## src/rtl/spi_sclk_gen.sv

```systemverilog
// SPI master SCLK divider and launch/sample strobe generator; frames one 8-bit transfer (16 edges) per SS assertion.
// Optional debug port edge_cnt_o is present when SPI_SCLK_GEN_EDGE_CNT_EN is defined.
module spi_sclk_gen (
    input  logic        PCLK,
    input  logic        PRESET_n,
    input  logic        spe_i,
    input  logic        ss_i,
    input  logic        cpol_i,
    input  logic        cpha_i,
    input  logic [2:0]  sppr_i,
    input  logic [2:0]  spr_i,
    output logic        sclk_o,
    output logic        mosi_send_sclk_o,
    output logic        miso_receive_sclk_o,
    output logic        mosi_send_sclk0_o,
    output logic        miso_receive_sclk0_o,
    output logic [11:0] baud_div_o,
    output logic        tip_o,
    output logic        done_o
`ifdef SPI_SCLK_GEN_EDGE_CNT_EN
    ,
    output logic [4:0]  edge_cnt_o
`endif
);

    typedef enum logic [1:0] {
        IDLE = 2'd0,
        RUN  = 2'd1,
        DONE = 2'd2
    } state_t;

    localparam logic [4:0] LAST_EDGE = 5'd16;

    state_t      state, state_next;
    logic [10:0] half_len;
    logic [9:0]  half_last_in;
    logic [9:0]  half_cnt;
    logic [9:0]  half_last;
    logic [4:0]  edge_cnt;
    logic [4:0]  edge_num;
    logic        armed;
    logic        pha_q;
    logic        alt_pair_q;
    logic        alt_pair;
    logic        start;
    logic        abort;
    logic        edge_hit;
    logic        launch;
    logic        sample;

    assign baud_div_o   = ({9'd0, sppr_i} + 12'd1) << ({1'b0, spr_i} + 4'd1);
    assign half_len     = ({8'd0, sppr_i} + 11'd1) << spr_i;
    assign half_last_in = 10'(half_len - 11'd1);

    // armed requires SS to be seen high before a new falling edge can start a transfer
    assign start    = spe_i & ~ss_i & armed;
    assign abort    = ~spe_i | ss_i;
    assign edge_hit = (half_cnt == half_last);
    assign edge_num = edge_cnt + 5'd1;
    assign alt_pair = (state == IDLE) ? (cpol_i ^ cpha_i) : alt_pair_q;
    assign tip_o    = (state == RUN);

`ifdef SPI_SCLK_GEN_EDGE_CNT_EN
    assign edge_cnt_o = edge_cnt;
`endif

    always_ff @(posedge PCLK or negedge PRESET_n) begin
        if (!PRESET_n) state <= IDLE;
        else           state <= state_next;
    end

    always_comb begin
        state_next = state;
        launch     = 1'b0;
        sample     = 1'b0;
        case (state)
            IDLE: begin
                if (start) begin
                    state_next = RUN;
                    launch     = ~cpha_i;
                end
            end
            RUN: begin
                if (abort) begin
                    state_next = IDLE;
                end else if (edge_cnt == LAST_EDGE) begin
                    state_next = DONE;
                end else if (edge_hit) begin
                    // odd edges are the leading edge of each bit, even edges the trailing one
                    if (edge_num[0]) begin
                        launch = pha_q;
                        sample = ~pha_q;
                    end else begin
                        launch = ~pha_q & (edge_num != LAST_EDGE);
                        sample = pha_q;
                    end
                end
            end
            DONE: begin
                if (abort) state_next = IDLE;
            end
            default: state_next = IDLE;
        endcase
    end

    always_ff @(posedge PCLK or negedge PRESET_n) begin
        if (!PRESET_n) begin
            half_cnt   <= '0;
            half_last  <= '0;
            edge_cnt   <= '0;
            sclk_o     <= 1'b0;
            armed      <= 1'b0;
            pha_q      <= 1'b0;
            alt_pair_q <= 1'b0;
            done_o     <= 1'b0;
        end else begin
            done_o <= (state == RUN) && (state_next == DONE);

            if (ss_i)
                armed <= 1'b1;
            else if (state == IDLE && start)
                armed <= 1'b0;

            if (state == RUN && state_next == RUN) begin
                if (edge_hit) begin
                    sclk_o   <= ~sclk_o;
                    half_cnt <= '0;
                    edge_cnt <= edge_num;
                end else begin
                    half_cnt <= half_cnt + 10'd1;
                end
            end else begin
                sclk_o   <= cpol_i;
                half_cnt <= '0;
                edge_cnt <= (state_next == DONE) ? LAST_EDGE : 5'd0;
            end

            // divisor and phase are frozen for the whole transfer
            if (state == IDLE && start) begin
                half_last  <= half_last_in;
                pha_q      <= cpha_i;
                alt_pair_q <= cpol_i ^ cpha_i;
            end
        end
    end

    always_ff @(posedge PCLK or negedge PRESET_n) begin
        if (!PRESET_n) begin
            mosi_send_sclk_o     <= 1'b0;
            miso_receive_sclk_o  <= 1'b0;
            mosi_send_sclk0_o    <= 1'b0;
            miso_receive_sclk0_o <= 1'b0;
        end else begin
            mosi_send_sclk_o     <= launch & ~alt_pair;
            miso_receive_sclk_o  <= sample & ~alt_pair;
            mosi_send_sclk0_o    <= launch &  alt_pair;
            miso_receive_sclk0_o <= sample &  alt_pair;
        end
    end

endmodule

```

## config.mk

```make
export PLATFORM = ihp-sg13g2
export DESIGN_NAME = spi_sclk_gen
export DESIGN_NICKNAME = d
export VERILOG_FILES = /design/src/rtl/spi_sclk_gen.sv
export SDC_FILE = /design/constraint.sdc
export NUM_CORES = 1
export LEC_CHECK = 0
export ABC_AREA = 1
export BUFFER_PORTS_ARGS = -buffer_cell sg13g2_buf_2
export CAP_MARGIN = 20
export CELL_PAD_IN_SITES_DETAIL_PLACEMENT = 0
export CELL_PAD_IN_SITES_GLOBAL_PLACEMENT = 1
export CORE_ASPECT_RATIO = 1.1
export CORE_UTILIZATION = 45
export DETAILED_ROUTE_END_ITERATION = 12
export PLACE_DENSITY = 0.93
export SLEW_MARGIN = 15
export SYNTH_ARGS = -nofsm -noshare
export SYNTH_HDL_FRONTEND = slang
export SYNTH_SLANG_ARGS = --single-unit
```

## constraint.sdc

```tcl
create_clock -name PCLK -period 1.5 [get_ports PCLK]
set_input_delay 0.225 -clock PCLK [delete_from_list [all_inputs] [get_ports PCLK]]
set_output_delay 0.225 -clock PCLK [all_outputs]
set_load 0.1 [all_outputs]
```

* Word level (Yosys, flattened, before mapping)
Cells that the tools add are included.
Operators by class: $add $sub $neg 6, eq/ne operators 8, shift-type cells 2, mux-type cells 26, bitwise operators 15, reductions and logical operators 5
Operators with widths (count):
- two-way mux 10 bit | 2
- two-way mux 1 bit | 15
- two-way mux 5 bit | 3
- adder 3 x 1 -> 4 bit (second input constant) | 3
- left shift 4 x 4 -> 12 bit | 1
- adder 10 x 1 -> 10 bit (second input constant) | 1
- == test 10 bit | 1
- left shift 4 x 3 -> 10 bit | 1
- subtractor 10 x 1 -> 10 bit (second input constant) | 1
- two-way mux 2 bit | 4
- AND 1 bit | 7
- inverter 1 bit | 6
- case mux 2 bit (3 select lines) | 1
- adder 5 x 1 -> 5 bit (second input constant) | 1
- == test 5 bit (second input constant) | 1
- != test 5 bit (second input constant) | 1
- == test 2 x 1 -> 1 bit (second input constant) | 2
- == test 2 bit (second input constant) | 2
- logical AND 1 bit | 3
- logical NOT 2 bit | 1
- != test 2 bit (second input constant) | 1
- case mux 1 bit (2 select lines) | 1
- nonzero test 2 bit | 1
- bitwise OR 1 bit | 1
- XOR 1 bit | 1
Storage, ports and cells: register bits after elaboration 36, bits of input ports 12, output and inout bits 19, word-level logic and storage cells 75

* Logic depth before layout (Yosys ltp)
Gate-level depths: netlist (run 1).
depth in word-level cells 9, depth in mapped cells 16, depth with buffers taken out 16

* Worst setup path after synthesis (run 1)
Ideal clock, no wire load.
path kind input port to output port, start point input port sppr_i[2], end point output port baud_div_o[11], arrival time 1737 ps, data required time 1275 ps, setup slack -462 ps, stages on the path 10, path through inv_1 nand2_1 nand3_1 nand3_1 nand3_1 nand2_1 nor2_2 nand3_1 nand2b_2 inv_1
Between the ends: word-level cells in the longest chain between the ends 2
RTL lines:
- start: declaration | line 10 | input logic [2:0] sppr_i,
- adder 3 x 1 -> 4 bit | line 51 | assign baud_div_o = ({9'd0, sppr_i} + 12'd1) << ({1'b0, spr_i} + 4'd1);
- left shift 4 x 4 -> 12 bit | line 51
- end: declaration | line 17 | output logic [11:0] baud_div_o,
Every way passes these cells.

* Worst setup path in the final report (run 1)
start point input port sppr_i[0], end point output port baud_div_o[11]
The elaborated chain is that of the path after synthesis.

==> impl_metrics.xml, run 1 <==
<?xml version="1.0" encoding="UTF-8"?>
<metrics>
  <group name="sta">
    <metric name="report.final.hold_viol_count" unit="">0</metric>
    <metric name="worst_clock_skew" unit="ns">0.004358</metric>
    <metric name="rsz0062_at_grt" unit="">true</metric>
    <metric name="slew-limit-headroom" unit="%">90.72</metric>
    <metric name="fin_ws" unit="ns">-0.006513</metric>
    <metric name="final-max-slew-violation-count" unit="">0</metric>
    <metric name="finalWorstPathRequiredPeriod" unit="ns">1.507</metric>
    <metric name="max_slew.worst_pin.slew" unit="ns">0.2326</metric>
    <metric name="setup_viols_final" unit="">1</metric>
    <metric name="final_layout_worst_hold_slack" unit="ns">0.1984</metric>
    <metric name="min_period_over_period" unit="%">100.4</metric>
    <metric name="max_fanout_violation_count" unit="">0</metric>
    <metric name="timing.fmax" unit="GHz">0.6638</metric>
  </group>
  <group name="routing">
    <metric name="metal3_wirelength" unit="mm">2.291</metric>
    <metric name="postRouteAntennaNets" unit="">0</metric>
    <metric name="wl_per_cell" unit="um">19.24</metric>
    <metric name="drc" unit="">0</metric>
    <metric name="wl" unit="mm">6.348</metric>
    <metric name="highest_layer" unit="">Metal4</metric>
    <metric name="vias" unit="">1834</metric>
    <metric name="first_pass_iters" unit="">4</metric>
    <metric name="metal4_length" unit="um">335</metric>
    <metric name="viasPerCell" unit="">5.558</metric>
    <metric name="drt_iter0_markers" unit="">134</metric>
    <metric name="route.layer.metal2.wl" unit="mm">3.722</metric>
  </group>
  <group name="worst_hold_path">
    <metric name="hold_path_depth" unit="">3</metric>
    <metric name="worst_hold_startpoint" unit="">ss_i</metric>
    <metric name="worstHoldEndpoint" unit="">armed</metric>
    <metric name="worstHoldPathType" unit="">primary input to register</metric>
  </group>
  <group name="worst_setup_path">
    <metric name="timing.rr.end" unit="">miso_receive_sclk0_o</metric>
    <metric name="worst_setup_path_end_kind" unit="">primary output</metric>
    <metric name="crit_path_cell_trace" unit="">buf_16 -&gt; nand2_2 -&gt; nor3_2 -&gt; nor2_2 -&gt; nand2_2 -&gt; nand2_2 -&gt; nand2_2 -&gt; nand3_1 -&gt; nor2_2 -&gt; nand3_1 -&gt; nand2b_2 -&gt; inv_4 -&gt; buf_16</metric>
    <metric name="worst_ep_arrival_time" unit="ns">1.28</metric>
    <metric name="timing.critical_path.mode_cell" unit="">nand2_2</metric>
    <metric name="worst_r2r_startpoint" unit="">half_cnt[8]</metric>
    <metric name="worst-r2r-cell-count" unit="">7</metric>
    <metric name="r2r_slack" unit="ns">0.21</metric>
    <metric name="slowest_cell_delay_on_critical_path" unit="ns">0.16</metric>
    <metric name="crit_slowest_cell" unit="">nor3_2</metric>
    <metric name="setup.worst_path.start_class" unit="">primary input</metric>
    <metric name="worst-path-max-fanout" unit="">6</metric>
    <metric name="timing.critical_path.buf_inv" unit="">3</metric>
    <metric name="cell_family_with_the_largest_share_of_critical_path_delay" unit="">simple AND/OR/NAND/NOR gates</metric>
    <metric name="worst-endpoint-required" unit="ns">1.27</metric>
    <metric name="critPathKind" unit="">primary input to primary output</metric>
  </group>
  <group name="synth">
    <metric name="post_synth_xor_area_fraction" unit="%">4.676</metric>
    <metric name="muxShareOfSynthArea" unit="%">0.4871</metric>
    <metric name="synth_compound_area_share" unit="%">9.055</metric>
    <metric name="yosys_most_used_dff" unit="">dfrbpq_1</metric>
    <metric name="post_synth_instance_area" unit="um2">3725</metric>
    <metric name="post_synth_inst_count" unit="">264</metric>
    <metric name="ys_types" unit="">28</metric>
    <metric name="ys_seq_elements" unit="">36</metric>
    <metric name="simple_logic_cell_fraction_of_the_synthesized_area" unit="%">31.08</metric>
    <metric name="seq_area_frac_synth" unit="%">47.35</metric>
    <metric name="synthesis.area_per_instance" unit="um2">14.11</metric>
    <metric name="postSynthNetCount" unit="">276</metric>
    <metric name="yosysWarnings" unit="">1</metric>
    <metric name="synth_comb_area_leader" unit="">simple AND/OR/NAND/NOR gates</metric>
  </group>
  <group name="layout">
    <metric name="area_growth_syn_to_layout" unit="%">19.00</metric>
    <metric name="seq_area" unit="um2">1764</metric>
    <metric name="final_core_util" unit="%">56.55</metric>
    <metric name="layout.nets" unit="">340</metric>
    <metric name="multi_input_comb_area" unit="um2">1702</metric>
    <metric name="fraction_of_layout_cells_with_a_size_suffix_above_1" unit="%">23.33</metric>
    <metric name="antenna-diode-count" unit="">0</metric>
    <metric name="filler_cell_count" unit="">443</metric>
  </group>
  <group name="clock_network">
    <metric name="tritoncts_num_sinks" unit="">36</metric>
    <metric name="cts-root-to-sink-buffers" unit="">2</metric>
    <metric name="number_of_h_tree_levels" unit="">3</metric>
    <metric name="clockRootBuffer" unit="">buf_4</metric>
    <metric name="clock_latency" unit="ns">0.22</metric>
    <metric name="tritoncts" unit="">built</metric>
    <metric name="clk_pin_slew_worst_paths" unit="ns">0.04</metric>
    <metric name="numCtsBuffers" unit="">9</metric>
    <metric name="cts.hold.buffers_added" unit="">0</metric>
  </group>
  <group name="pwr">
    <metric name="report.power.total" unit="uW">2296</metric>
    <metric name="p_sw" unit="uW">509.0</metric>
    <metric name="cellPowerDensity" unit="nW/um2">518.1</metric>
    <metric name="p_leak" unit="uW">0.2336</metric>
    <metric name="worst_ir_drop_vdd" unit="mV">10.26</metric>
    <metric name="gate_power_share" unit="%">18.0</metric>
    <metric name="seq_power_share" unit="%">63.1</metric>
    <metric name="power_report.internal_total" unit="uW">1787</metric>
    <metric name="power.clock.fraction" unit="%">18.9</metric>
    <metric name="sw_frac_of_total" unit="%">22.16</metric>
  </group>
  <group name="floorplanning">
    <metric name="coreArea" unit="um2">7838</metric>
    <metric name="die_x" unit="um">121.7</metric>
    <metric name="tap_cells" unit="">0</metric>
    <metric name="top_level_ports" unit="">31</metric>
    <metric name="floorplan.rows" unit="">24</metric>
    <metric name="starting_utilization_of_the_core_area" unit="%">47.52</metric>
    <metric name="die_area" unit="um2">15880</metric>
    <metric name="floorplan.die.height" unit="um">130.4</metric>
  </group>
  <group name="place">
    <metric name="detailedPlacementHpwl" unit="mm">5.159</metric>
    <metric name="routabilityCongestion" unit="">0.5186</metric>
    <metric name="dp_worst_setup_slack" unit="ns">-0.02462</metric>
    <metric name="port_buffers" unit="">29</metric>
  </group>
  <group name="global_routing">
    <metric name="number_of_antenna_violations_at_the_first_check_in_global_routing" unit="">0</metric>
    <metric name="grt_pass1_wl" unit="mm">10.27</metric>
    <metric name="grt_overflow_total" unit="">0</metric>
    <metric name="gr-usage-all-layers" unit="%">5.708</metric>
    <metric name="via_count_of_the_first_global_routing_pass" unit="">1717</metric>
    <metric name="grt_max_degree" unit="">9</metric>
  </group>
  <group name="flow_run">
    <metric name="maximum_capacitance_violations" unit="">0</metric>
  </group>
  <group name="run_status">
    <metric name="status" unit="">complete, but fails checks</metric>
    <metric name="violations" unit="">negative setup slack</metric>
  </group>
</metrics>
## repair_timing
| item | in CTS | in global routing |
|---|---|---|
| pin swaps | 3 | 7 |
| endpoints found under the setup margin | 1 | 1 |
| resized for setup | 3 | 4 |
| endpoints found under the hold margin | 0 | 0 |
| setup buffers | 2 | 5 |
## cells in the final DEF, fill, tap and decap left out, types with 2 or more instances in the layout
| cell type | synthesis | final |
|---|---|---|
| nand2_2 | 10 | 11 |
| o21ai_1 | 10 | 10 |
| buf_16 | 0 | 2 |
| nand2b_1 | 3 | 3 |
| buf_4 | 0 | 9 |
| and2_1 | 2 | 2 |
| nand3_1 | 27 | 27 |
| a21oi_2 | 3 | 3 |
| dfrbpq_1 | 36 | 36 |
| xor2_1 | 5 | 5 |
| nor3_1 | 13 | 13 |
| buf_1 | 4 | 23 |
| inv_1 | 37 | 39 |
| nor2_1 | 33 | 30 |
| nand2_1 | 30 | 29 |
| buf_2 | 0 | 31 |
| a22oi_1 | 5 | 5 |
| a21oi_1 | 15 | 15 |
| inv_2 | 5 | 6 |
| nand4_1 | 3 | 3 |
| nor2_2 | 7 | 10 |
| xnor2_1 | 7 | 7 |
## synthesized netlist by cell type (5+ instances only)
master / count / area (um2)
nand3_1: 27 / 244.9
nor2_1: 33 / 239.5
o21ai_1: 10 / 90.72
dfrbpq_1: 36 / 1764
nand2_2: 10 / 108.9
a21oi_1: 15 / 136.1
nor2_2: 7 / 76.20
a22oi_1: 5 / 54.24
nand2_1: 30 / 217.7
inv_1: 37 / 201.4
nor3_1: 13 / 117.9
xnor2_1: 7 / 101.6
xor2_1: 5 / 72.58
inv_2: 5 / 36.29
## registers in the layout, summed over array words and instances (netlist names), 2 cells and up
signal	count
half_cnt	10
half_last	10
edge_cnt	5
state	2
## power groups by stage
stage | logic [uW] | registers (uW) | clock network (uW)
final | 413 | 1450 | 434
after global routing | 453 | 1460 | 481
after CTS | 408 | 1450 | 446
after detailed placement | 401 | 1460 | 0
after global placement | 390 | 1460 | 0
after floorplan | 271 | 1470 | 0
## metal layers
metal | GRT usage [%] | up-vias
Metal1 | - | 1004
Metal2 | 15.77 | 765
Metal4 | 0 | 0
Metal5 | 0 | -
Metal3 | 7.783 | 65
## through the flow
step                      area, um2  cells  setup TNS [ns]
after floorplan                3738    264         -0.1582
after global placement         4169    310               0
after detailed placement       4169    310        -0.02462
after CTS                      4355    325               0
after global routing           4433    330         -0.1121
final                          4433    330       -0.006513
## cell families after synthesis
group | Yosys count
xor gates and xnor gates | 12
AOI/OAI and AO/OA | 34
buffers and inverters | 46
other | 1
DFF | 36
and+or+nand+nor | 134
muxes | 1
## worst min-delay path, stage by stage
cell	delay, ns
buf_2	0.06
inv_1	0.04
a21oi_1	0.06
## area by class of cell
| cell class | instances | area share, % |
|---|---|---|
| tie | 1 | 0.1637 |
| multi-input combinational | 181 | 38.40 |
| timing repair buffer | 57 | 12.69 |
| sequential | 36 | 39.79 |
| clock inverter | 4 | 0.4912 |
| inverter | 42 | 5.526 |
| clock buffer | 9 | 2.947 |
## worst max-delay path by stage
| stage | cells past startpoint | slack (ns) | to | startpoint |
|---|---|---|---|---|
| after floorplan | 11 | -0.16 | baud_div_o[11] | sppr_i[2] |
| after global placement | 13 | 0.02 | baud_div_o[11] | sppr_i[0] |
| after detailed placement | 11 | -0.02 | baud_div_o[11] | sppr_i[0] |
| after CTS | 11 | 0.001 | baud_div_o[11] | sppr_i[1] |
| after global routing | 13 | -0.11 | baud_div_o[11] | sppr_i[0] |
| final | 13 | -0.007 | baud_div_o[11] | sppr_i[0] |
No activity file was read; power rests on OpenSTA's default activity.
==> inputs of run 2 (changes only) <==
clock period = 1.6 ns   (was 1.5 ns; I/O delays follow)
==> run 2 against run 1 <==
  * The flow now finishes without violations
  * Sequential share of layout area up 0.65 points
  * Clock skew up 0.00097 ns
  * Die area unchanged
  * Wire length down 4.6%
  * Total power down 6.8%
  * Combinational power down 9.4%
  * Register-to-register slack better by 0.07 ns
  * Critical endpoint unchanged
  * Largest cell class unchanged
  * Largest power group unchanged
  * Highest routed layer unchanged
==> impl_metrics.xml, run 2 (synthesis gave the netlist of run 1 again) <==
<?xml version="1.0" encoding="UTF-8"?>
<metrics>
  <group name="clock_network">
    <metric name="clockRootBuffer" unit="">buf_4</metric>
    <metric name="clock_latency" unit="ns">0.22</metric>
    <metric name="cts-root-to-sink-buffers" unit="">2</metric>
    <metric name="numCtsBuffers" unit="">9</metric>
    <metric name="cts.hold.buffers_added" unit="">0</metric>
    <metric name="tritoncts_num_sinks" unit="">36</metric>
    <metric name="number_of_h_tree_levels" unit="">3</metric>
    <metric name="clk_pin_slew_worst_paths" unit="ns">0.04</metric>
    <metric name="tritoncts" unit="">built</metric>
  </group>
  <group name="layout">
    <metric name="fraction_of_layout_cells_with_a_size_suffix_above_1" unit="%">22.05</metric>
    <metric name="layout.nets" unit="">332</metric>
    <metric name="biggestRegsByFlops" unit="">half_cnt: 10 flops, half_last: 10 flops, edge_cnt: 5 flops</metric>
    <metric name="final_common_cell" unit="">inv_1</metric>
    <metric name="filler_cell_count" unit="">464</metric>
    <metric name="final_core_util" unit="%">55.65</metric>
    <metric name="most-common-layout-cells" unit="">inv_1, dfrbpq_1, nor2_1</metric>
    <metric name="finish.cell_count_without_fillers" unit="">322</metric>
    <metric name="antenna-diode-count" unit="">0</metric>
    <metric name="stdcell_area" unit="um2">4362</metric>
    <metric name="area_growth_syn_to_layout" unit="%">17.10</metric>
  </group>
  <group name="worst_setup_path">
    <metric name="slowest_cell_delay_on_critical_path" unit="ns">0.15</metric>
    <metric name="worst_ep_arrival_time" unit="ns">1.32</metric>
    <metric name="setup.worst_path.start_class" unit="">primary input</metric>
    <metric name="worst_setup_path_end_kind" unit="">primary output</metric>
    <metric name="worst_r2r_startpoint" unit="">half_cnt[8]</metric>
    <metric name="crit_path_cell_trace" unit="">buf_2 -&gt; inv_4 -&gt; nor3_2 -&gt; nor2_2 -&gt; nand2_2 -&gt; nand2_2 -&gt; nand2_2 -&gt; nand3_1 -&gt; nor2_2 -&gt; nand3_1 -&gt; nand2b_2 -&gt; inv_2 -&gt; buf_16</metric>
    <metric name="worst-endpoint-required" unit="ns">1.36</metric>
    <metric name="worst-path-max-fanout" unit="">5</metric>
    <metric name="r2r_slack" unit="ns">0.28</metric>
    <metric name="timing.critical_path.mode_cell" unit="">nand2_2</metric>
    <metric name="critPathKind" unit="">primary input to primary output</metric>
    <metric name="critPathCapture" unit="">baud_div_o[11]</metric>
    <metric name="setup.worst_path.start" unit="">spr_i[0]</metric>
    <metric name="timing.rr.end" unit="">half_cnt[7]</metric>
    <metric name="crit_slowest_cell" unit="">nand2b_2</metric>
    <metric name="worst-r2r-cell-count" unit="">7</metric>
  </group>
  <group name="routing">
    <metric name="wl_per_cell" unit="um">18.80</metric>
    <metric name="drc" unit="">0</metric>
    <metric name="wl" unit="mm">6.054</metric>
    <metric name="first_pass_iters" unit="">4</metric>
    <metric name="postRouteAntennaNets" unit="">0</metric>
    <metric name="viasPerCell" unit="">5.469</metric>
    <metric name="vias" unit="">1761</metric>
    <metric name="drt_iter0_markers" unit="">71</metric>
  </group>
  <group name="place">
    <metric name="routabilityCongestion" unit="">0.5243</metric>
    <metric name="port_buffers" unit="">29</metric>
    <metric name="cell_area_after_placement" unit="um2">4119</metric>
    <metric name="place.detailed.instances" unit="">304</metric>
    <metric name="detailedPlacementHpwl" unit="mm">4.848</metric>
  </group>
  <group name="worst_hold_path">
    <metric name="worstHoldPathType" unit="">primary input to register</metric>
  </group>
  <group name="sta">
    <metric name="timing.fmax" unit="GHz">0.6391</metric>
    <metric name="finalSetupTns" unit="ns">0</metric>
    <metric name="max_fanout_violation_count" unit="">0</metric>
    <metric name="slew-limit-headroom" unit="%">90.69</metric>
    <metric name="max_slew.worst_pin.slew" unit="ns">0.2334</metric>
    <metric name="setup_viols_final" unit="">0</metric>
    <metric name="final-max-slew-violation-count" unit="">0</metric>
    <metric name="rsz0062_at_grt" unit="">true</metric>
    <metric name="min_period_over_period" unit="%">97.79</metric>
    <metric name="finalWorstPathRequiredPeriod" unit="ns">1.565</metric>
    <metric name="report.final.hold_viol_count" unit="">0</metric>
    <metric name="worst_clock_skew" unit="ns">0.005328</metric>
  </group>
  <group name="floorplanning">
    <metric name="die_area" unit="um2">15880</metric>
    <metric name="starting_utilization_of_the_core_area" unit="%">47.52</metric>
    <metric name="floorplan.die.height" unit="um">130.4</metric>
    <metric name="floorplan.rows" unit="">24</metric>
    <metric name="coreArea" unit="um2">7838</metric>
    <metric name="top_level_ports" unit="">31</metric>
    <metric name="die_x" unit="um">121.7</metric>
    <metric name="tap_cells" unit="">0</metric>
  </group>
  <group name="pwr">
    <metric name="cellPowerDensity" unit="nW/um2">490.7</metric>
    <metric name="p_sw" unit="uW">469.8</metric>
    <metric name="p_leak" unit="uW">0.2350</metric>
    <metric name="power_report.internal_total" unit="uW">1670</metric>
    <metric name="worst_ir_drop_vdd" unit="mV">4.418</metric>
    <metric name="power.clock.fraction" unit="%">19.1</metric>
    <metric name="sw_frac_of_total" unit="%">21.95</metric>
    <metric name="gate_power_share" unit="%">17.5</metric>
    <metric name="seq_power_share" unit="%">63.4</metric>
    <metric name="report.power.total" unit="uW">2140</metric>
  </group>
  <group name="run_status">
    <metric name="status" unit="">finished, final reports clean</metric>
  </group>
  <group name="global_routing">
    <metric name="grt_max_degree" unit="">9</metric>
    <metric name="via_count_of_the_first_global_routing_pass" unit="">1756</metric>
    <metric name="gr-usage-all-layers" unit="%">5.396</metric>
    <metric name="grt_overflow_total" unit="">0</metric>
    <metric name="number_of_antenna_violations_at_the_first_check_in_global_routing" unit="">0</metric>
    <metric name="grt_pass1_wl" unit="mm">9.720</metric>
  </group>
  <group name="flow_run">
    <metric name="maximum_capacitance_violations" unit="">0</metric>
  </group>
</metrics>
[run 2: critical path: cells and delay by family]
| kind | cells | cell delay, ns |
|---|---|---|
| buffers and inverters | 4 | 0.27 |
| AND/OR/NAND/NOR | 9 | 0.82 |
[run 2: metal layers]
| metal | share of wire, % | wire, um | vias to the layer above | global-route usage [%] |
|---|---|---|---|---|
| Metal2 | 58 | 3521 | 735 | 13.68 |
| Metal5 | 0 | 0 | - | 0 |
| Metal3 | 39 | 2358 | 34 | 8.222 |
| Metal4 | 2.9 | 173 | 0 | 0.1693 |
| Metal1 | - | - | 992 | - |
[run 2: how the worst min path moves through the flow]
stage / startpoint / endpoint / slack (ns) / cells past startpoint
4_1_cts: ss_i / armed / 0.20 / 3
2_1_floorplan: alt_pair_q / alt_pair_q / 0.27 / 2
3_3_place_gp: alt_pair_q / alt_pair_q / 0.28 / 2
5_1_grt: ss_i / armed / 0.19 / 3
3_5_place_dp: alt_pair_q / alt_pair_q / 0.29 / 2
6_report: ss_i / armed / 0.20 / 3
[run 2: final cells by class]
type | count | area [um2] | share of cell area, %
Tie cell | 1 | 7.258 | 0.1664
Inverter | 42 | 243.1 | 5.574
Multi-Input combinational cell | 181 | 1698 | 38.94
Clock inverter | 4 | 21.77 | 0.4992
Clock buffer | 9 | 130.6 | 2.995
Timing Repair Buffer | 49 | 497.1 | 11.40
Sequential cell | 36 | 1764 | 40.43
[run 2: metrics by stage]
step / worst slack [ns] / hold WS, ns
after floorplan: -0.08823 / 0.2695
after global placement: 0.05512 / 0.2838
after detailed placement: 0.02539 / 0.2881
after CTS: 0.01873 / 0.1977
after global routing: -0.05862 / 0.1911
final: 0.03533 / 0.2005
[run 2: repair_timing]
item | CTS | global route
setup buffers | 0 | 5
gates resized for setup | 0 | 5
endpoints found under the setup margin | 0 | 1
[run 2: power by group through the flow]
stage               sequential [uW]  clock [uW]  combinational [uW]
floorplan                      1380           0                 254
global placement               1370           0                 360
detailed placement             1370           0                 364
CTS                            1360         425                 366
global route                   1360         464                 410
finish                         1360         409                 374
==> inputs of run 3 (changes only) <==
CORE_UTILIZATION = 40   (was 45)
PLACE_DENSITY = 0.88   (was 0.93)
clock period = 1.31 ns   (was 1.6 ns; I/O delays follow)
==> run 3 against run 2 <==
  * The flow now finishes with violations (negative setup slack)
  * Register-to-register slack got worse by 0.19 ns
  * Wire length rose by 12%
  * Hold slack got worse by 0.033 ns
  * Via count rose by 11%
  * Critical path type unchanged
  * Sequential power rose by 22%
  * Core utilization fell by 0.84 points
  * Cell count rose by 14%
  * Die area rose by 9.0%
  * Clock power rose by 22%
  * Flip-flop and latch count did not move
  * Count of clock-buffer cells in the layout did not move
  * Final area rose by 13%
==> impl_metrics.xml, run 3 (synthesis gave the netlist of run 1 again) <==
<?xml version="1.0" encoding="UTF-8"?>
<metrics>
  <group name="run_status">
    <metric name="status" unit="">complete, but fails checks</metric>
    <metric name="violations" unit="">negative setup slack</metric>
  </group>
  <group name="routing">
    <metric name="first_pass_iters" unit="">4</metric>
    <metric name="metal3_wirelength" unit="mm">2.499</metric>
    <metric name="vias" unit="">1958</metric>
    <metric name="highest_layer" unit="">Metal4</metric>
    <metric name="metal4_length" unit="um">233</metric>
    <metric name="wl_per_cell" unit="um">18.49</metric>
    <metric name="route.layer.metal2.wl" unit="mm">4.051</metric>
    <metric name="viasPerCell" unit="">5.335</metric>
    <metric name="postRouteAntennaNets" unit="">0</metric>
    <metric name="wl" unit="mm">6.784</metric>
    <metric name="drt_iter0_markers" unit="">106</metric>
    <metric name="drc" unit="">0</metric>
  </group>
  <group name="clock_network">
    <metric name="cts-root-to-sink-buffers" unit="">2</metric>
    <metric name="cts.hold.buffers_added" unit="">0</metric>
    <metric name="tritoncts_num_sinks" unit="">36</metric>
    <metric name="tritoncts" unit="">built</metric>
    <metric name="clock_latency" unit="ns">0.22</metric>
    <metric name="clk_pin_slew_worst_paths" unit="ns">0.04</metric>
    <metric name="clockRootBuffer" unit="">buf_4</metric>
    <metric name="number_of_h_tree_levels" unit="">3</metric>
    <metric name="numCtsBuffers" unit="">9</metric>
  </group>
  <group name="floorplanning">
    <metric name="starting_utilization_of_the_core_area" unit="%">41.34</metric>
    <metric name="die_area" unit="um2">17300</metric>
    <metric name="coreArea" unit="um2">9010</metric>
    <metric name="floorplan.die.height" unit="um">136.2</metric>
    <metric name="tap_cells" unit="">0</metric>
    <metric name="die_x" unit="um">127.0</metric>
    <metric name="top_level_ports" unit="">31</metric>
    <metric name="floorplan.rows" unit="">26</metric>
  </group>
  <group name="pwr">
    <metric name="worst_ir_drop_vdd" unit="mV">3.371</metric>
    <metric name="cellPowerDensity" unit="nW/um2">545.0</metric>
    <metric name="p_leak" unit="uW">0.2847</metric>
  </group>
  <group name="global_routing">
    <metric name="grt_max_degree" unit="">9</metric>
    <metric name="gr-usage-all-layers" unit="%">5.496</metric>
    <metric name="number_of_antenna_violations_at_the_first_check_in_global_routing" unit="">0</metric>
    <metric name="grt_overflow_total" unit="">0</metric>
    <metric name="via_count_of_the_first_global_routing_pass" unit="">1925</metric>
    <metric name="grt_pass1_wl" unit="mm">10.78</metric>
  </group>
  <group name="worst_setup_path">
    <metric name="worst-path-max-fanout" unit="">2</metric>
    <metric name="worst_setup_path_end_kind" unit="">primary output</metric>
    <metric name="setup.worst_path.start_class" unit="">primary input</metric>
    <metric name="critPathKind" unit="">primary input to primary output</metric>
    <metric name="worst-r2r-cell-count" unit="">16</metric>
    <metric name="worst-endpoint-required" unit="ns">1.11</metric>
    <metric name="worst_ep_arrival_time" unit="ns">1.32</metric>
  </group>
  <group name="worst_hold_path">
    <metric name="hold_path_depth" unit="">3</metric>
    <metric name="worstHoldPathType" unit="">primary input to register</metric>
  </group>
  <group name="sta">
    <metric name="worst_clock_skew" unit="ns">0.002720</metric>
    <metric name="finalWorstPathRequiredPeriod" unit="ns">1.515</metric>
    <metric name="slew-limit-headroom" unit="%">91.10</metric>
    <metric name="rsz0062_at_grt" unit="">true</metric>
    <metric name="setup_viols_final" unit="">1</metric>
    <metric name="max_slew.worst_pin.slew" unit="ns">0.2232</metric>
    <metric name="fin_ws" unit="ns">-0.2046</metric>
    <metric name="min_period_over_period" unit="%">115.6</metric>
    <metric name="max_fanout_violation_count" unit="">0</metric>
    <metric name="timing.fmax" unit="GHz">0.6602</metric>
    <metric name="final-max-slew-violation-count" unit="">0</metric>
    <metric name="report.final.hold_viol_count" unit="">0</metric>
  </group>
  <group name="layout">
    <metric name="fraction_of_layout_cells_with_a_size_suffix_above_1" unit="%">26.16</metric>
    <metric name="seq_area" unit="um2">1769</metric>
    <metric name="finish.cell_count_without_fillers" unit="">367</metric>
    <metric name="antenna-diode-count" unit="">0</metric>
    <metric name="filler_cell_count" unit="">521</metric>
    <metric name="layout.nets" unit="">377</metric>
    <metric name="biggestRegsByFlops" unit="">half_cnt: 10 flops, half_last: 10 flops, edge_cnt: 5 flops</metric>
    <metric name="stdcell_area" unit="um2">4939</metric>
    <metric name="area_growth_syn_to_layout" unit="%">32.59</metric>
    <metric name="final_common_cell" unit="">buf_1</metric>
    <metric name="multi_input_comb_area" unit="um2">1740</metric>
    <metric name="most-common-layout-cells" unit="">buf_1, dfrbpq_1, inv_1</metric>
  </group>
  <group name="place">
    <metric name="place.detailed.instances" unit="">342</metric>
    <metric name="dp_worst_setup_slack" unit="ns">-0.1371</metric>
    <metric name="port_buffers" unit="">29</metric>
    <metric name="detailedPlacementHpwl" unit="mm">5.305</metric>
    <metric name="routabilityCongestion" unit="">0.5302</metric>
    <metric name="cell_area_after_placement" unit="um2">4541</metric>
  </group>
  <group name="flow_run">
    <metric name="maximum_capacitance_violations" unit="">0</metric>
  </group>
</metrics>
run 3: changes by cell type in the layout (fill, tap and decap cells not counted), moves of 2 or more:
cell      change
buf_1        +41
inv_1         -8
inv_2         +7
nand2_1       -7
nand2_2       +7
buf_16        +4
buf_2         -3
dfrbpq_1      -3
dfrbpq_2      +3
buf_4         +2
run 3: path summary, 6_finish.rpt:
check	slack [ns]	endpoint	from
min in group asynchronous	0.22	sclk_o	PRESET_n
max	-0.20	baud_div_o[11]	sppr_i[2]
min	0.17	armed	ss_i
max in group asynchronous	0.80	half_last[9]	PRESET_n
min reg2reg	0.29	alt_pair_q	alt_pair_q
max reg2reg	0.09	half_cnt[9]	half_cnt[1]
run 3: repair_timing:
action                     4_1_cts  5_1_grt
hold endpoints to repair         0        0
pin swaps                        0       13
setup endpoints to repair        1       22
resized for setup                0       32
setup buffers                    0       13
run 3: final cells by class:
| class | count | share of cell area (%) |
|---|---|---|
| tie cells | 1 | 0.1470 |
| clock buffers | 9 | 2.645 |
| flip-flops and latches | 36 | 35.82 |
| clock inverters | 4 | 0.4409 |
| repair buffers | 94 | 20.28 |
| multi-input cells | 181 | 35.23 |
| inverters | 42 | 5.437 |
run 3: routing by layer:
layer	track usage [%]	vias up
Metal4	0	0
Metal3	7.712	40
Metal2	15.27	837
Metal1	-	1081
Metal5	0	-
run 3: metrics by stage:
stage | total power, uW | hold WS (ns) | util, % | TNS [ns]
final | 2692 | 0.1676 | 54.81 | -0.2046
after CTS | 2680 | 0.1634 | 52.09 | -0.1461
after detailed placement | 2181 | 0.2849 | 50.40 | -0.4569
after global placement | 2169 | 0.2824 | 50.40 | -0.2756
after floorplan | 1999 | 0.2695 | - | -0.6901
after global routing | 2826 | 0.1505 | 54.81 | -0.4537
run 3: power breakdown:
group	internal (uW)	switching [uW]	total [uW]
combinational	215	319	534
clock	260	238	498
sequential	1620	40.6	1660
total	2090	597	2690
run 3: critical path: stages:
cell and delay, ns:
buf_2 0.06, nand3_1 0.13, nand3_1 0.09, nand3_1 0.11, nand3_1 0.09, nand3_1 0.15, nor2_2 0.09, nand3_1 0.11
nand2b_2 0.18, inv_8 0.04, buf_16 0.08
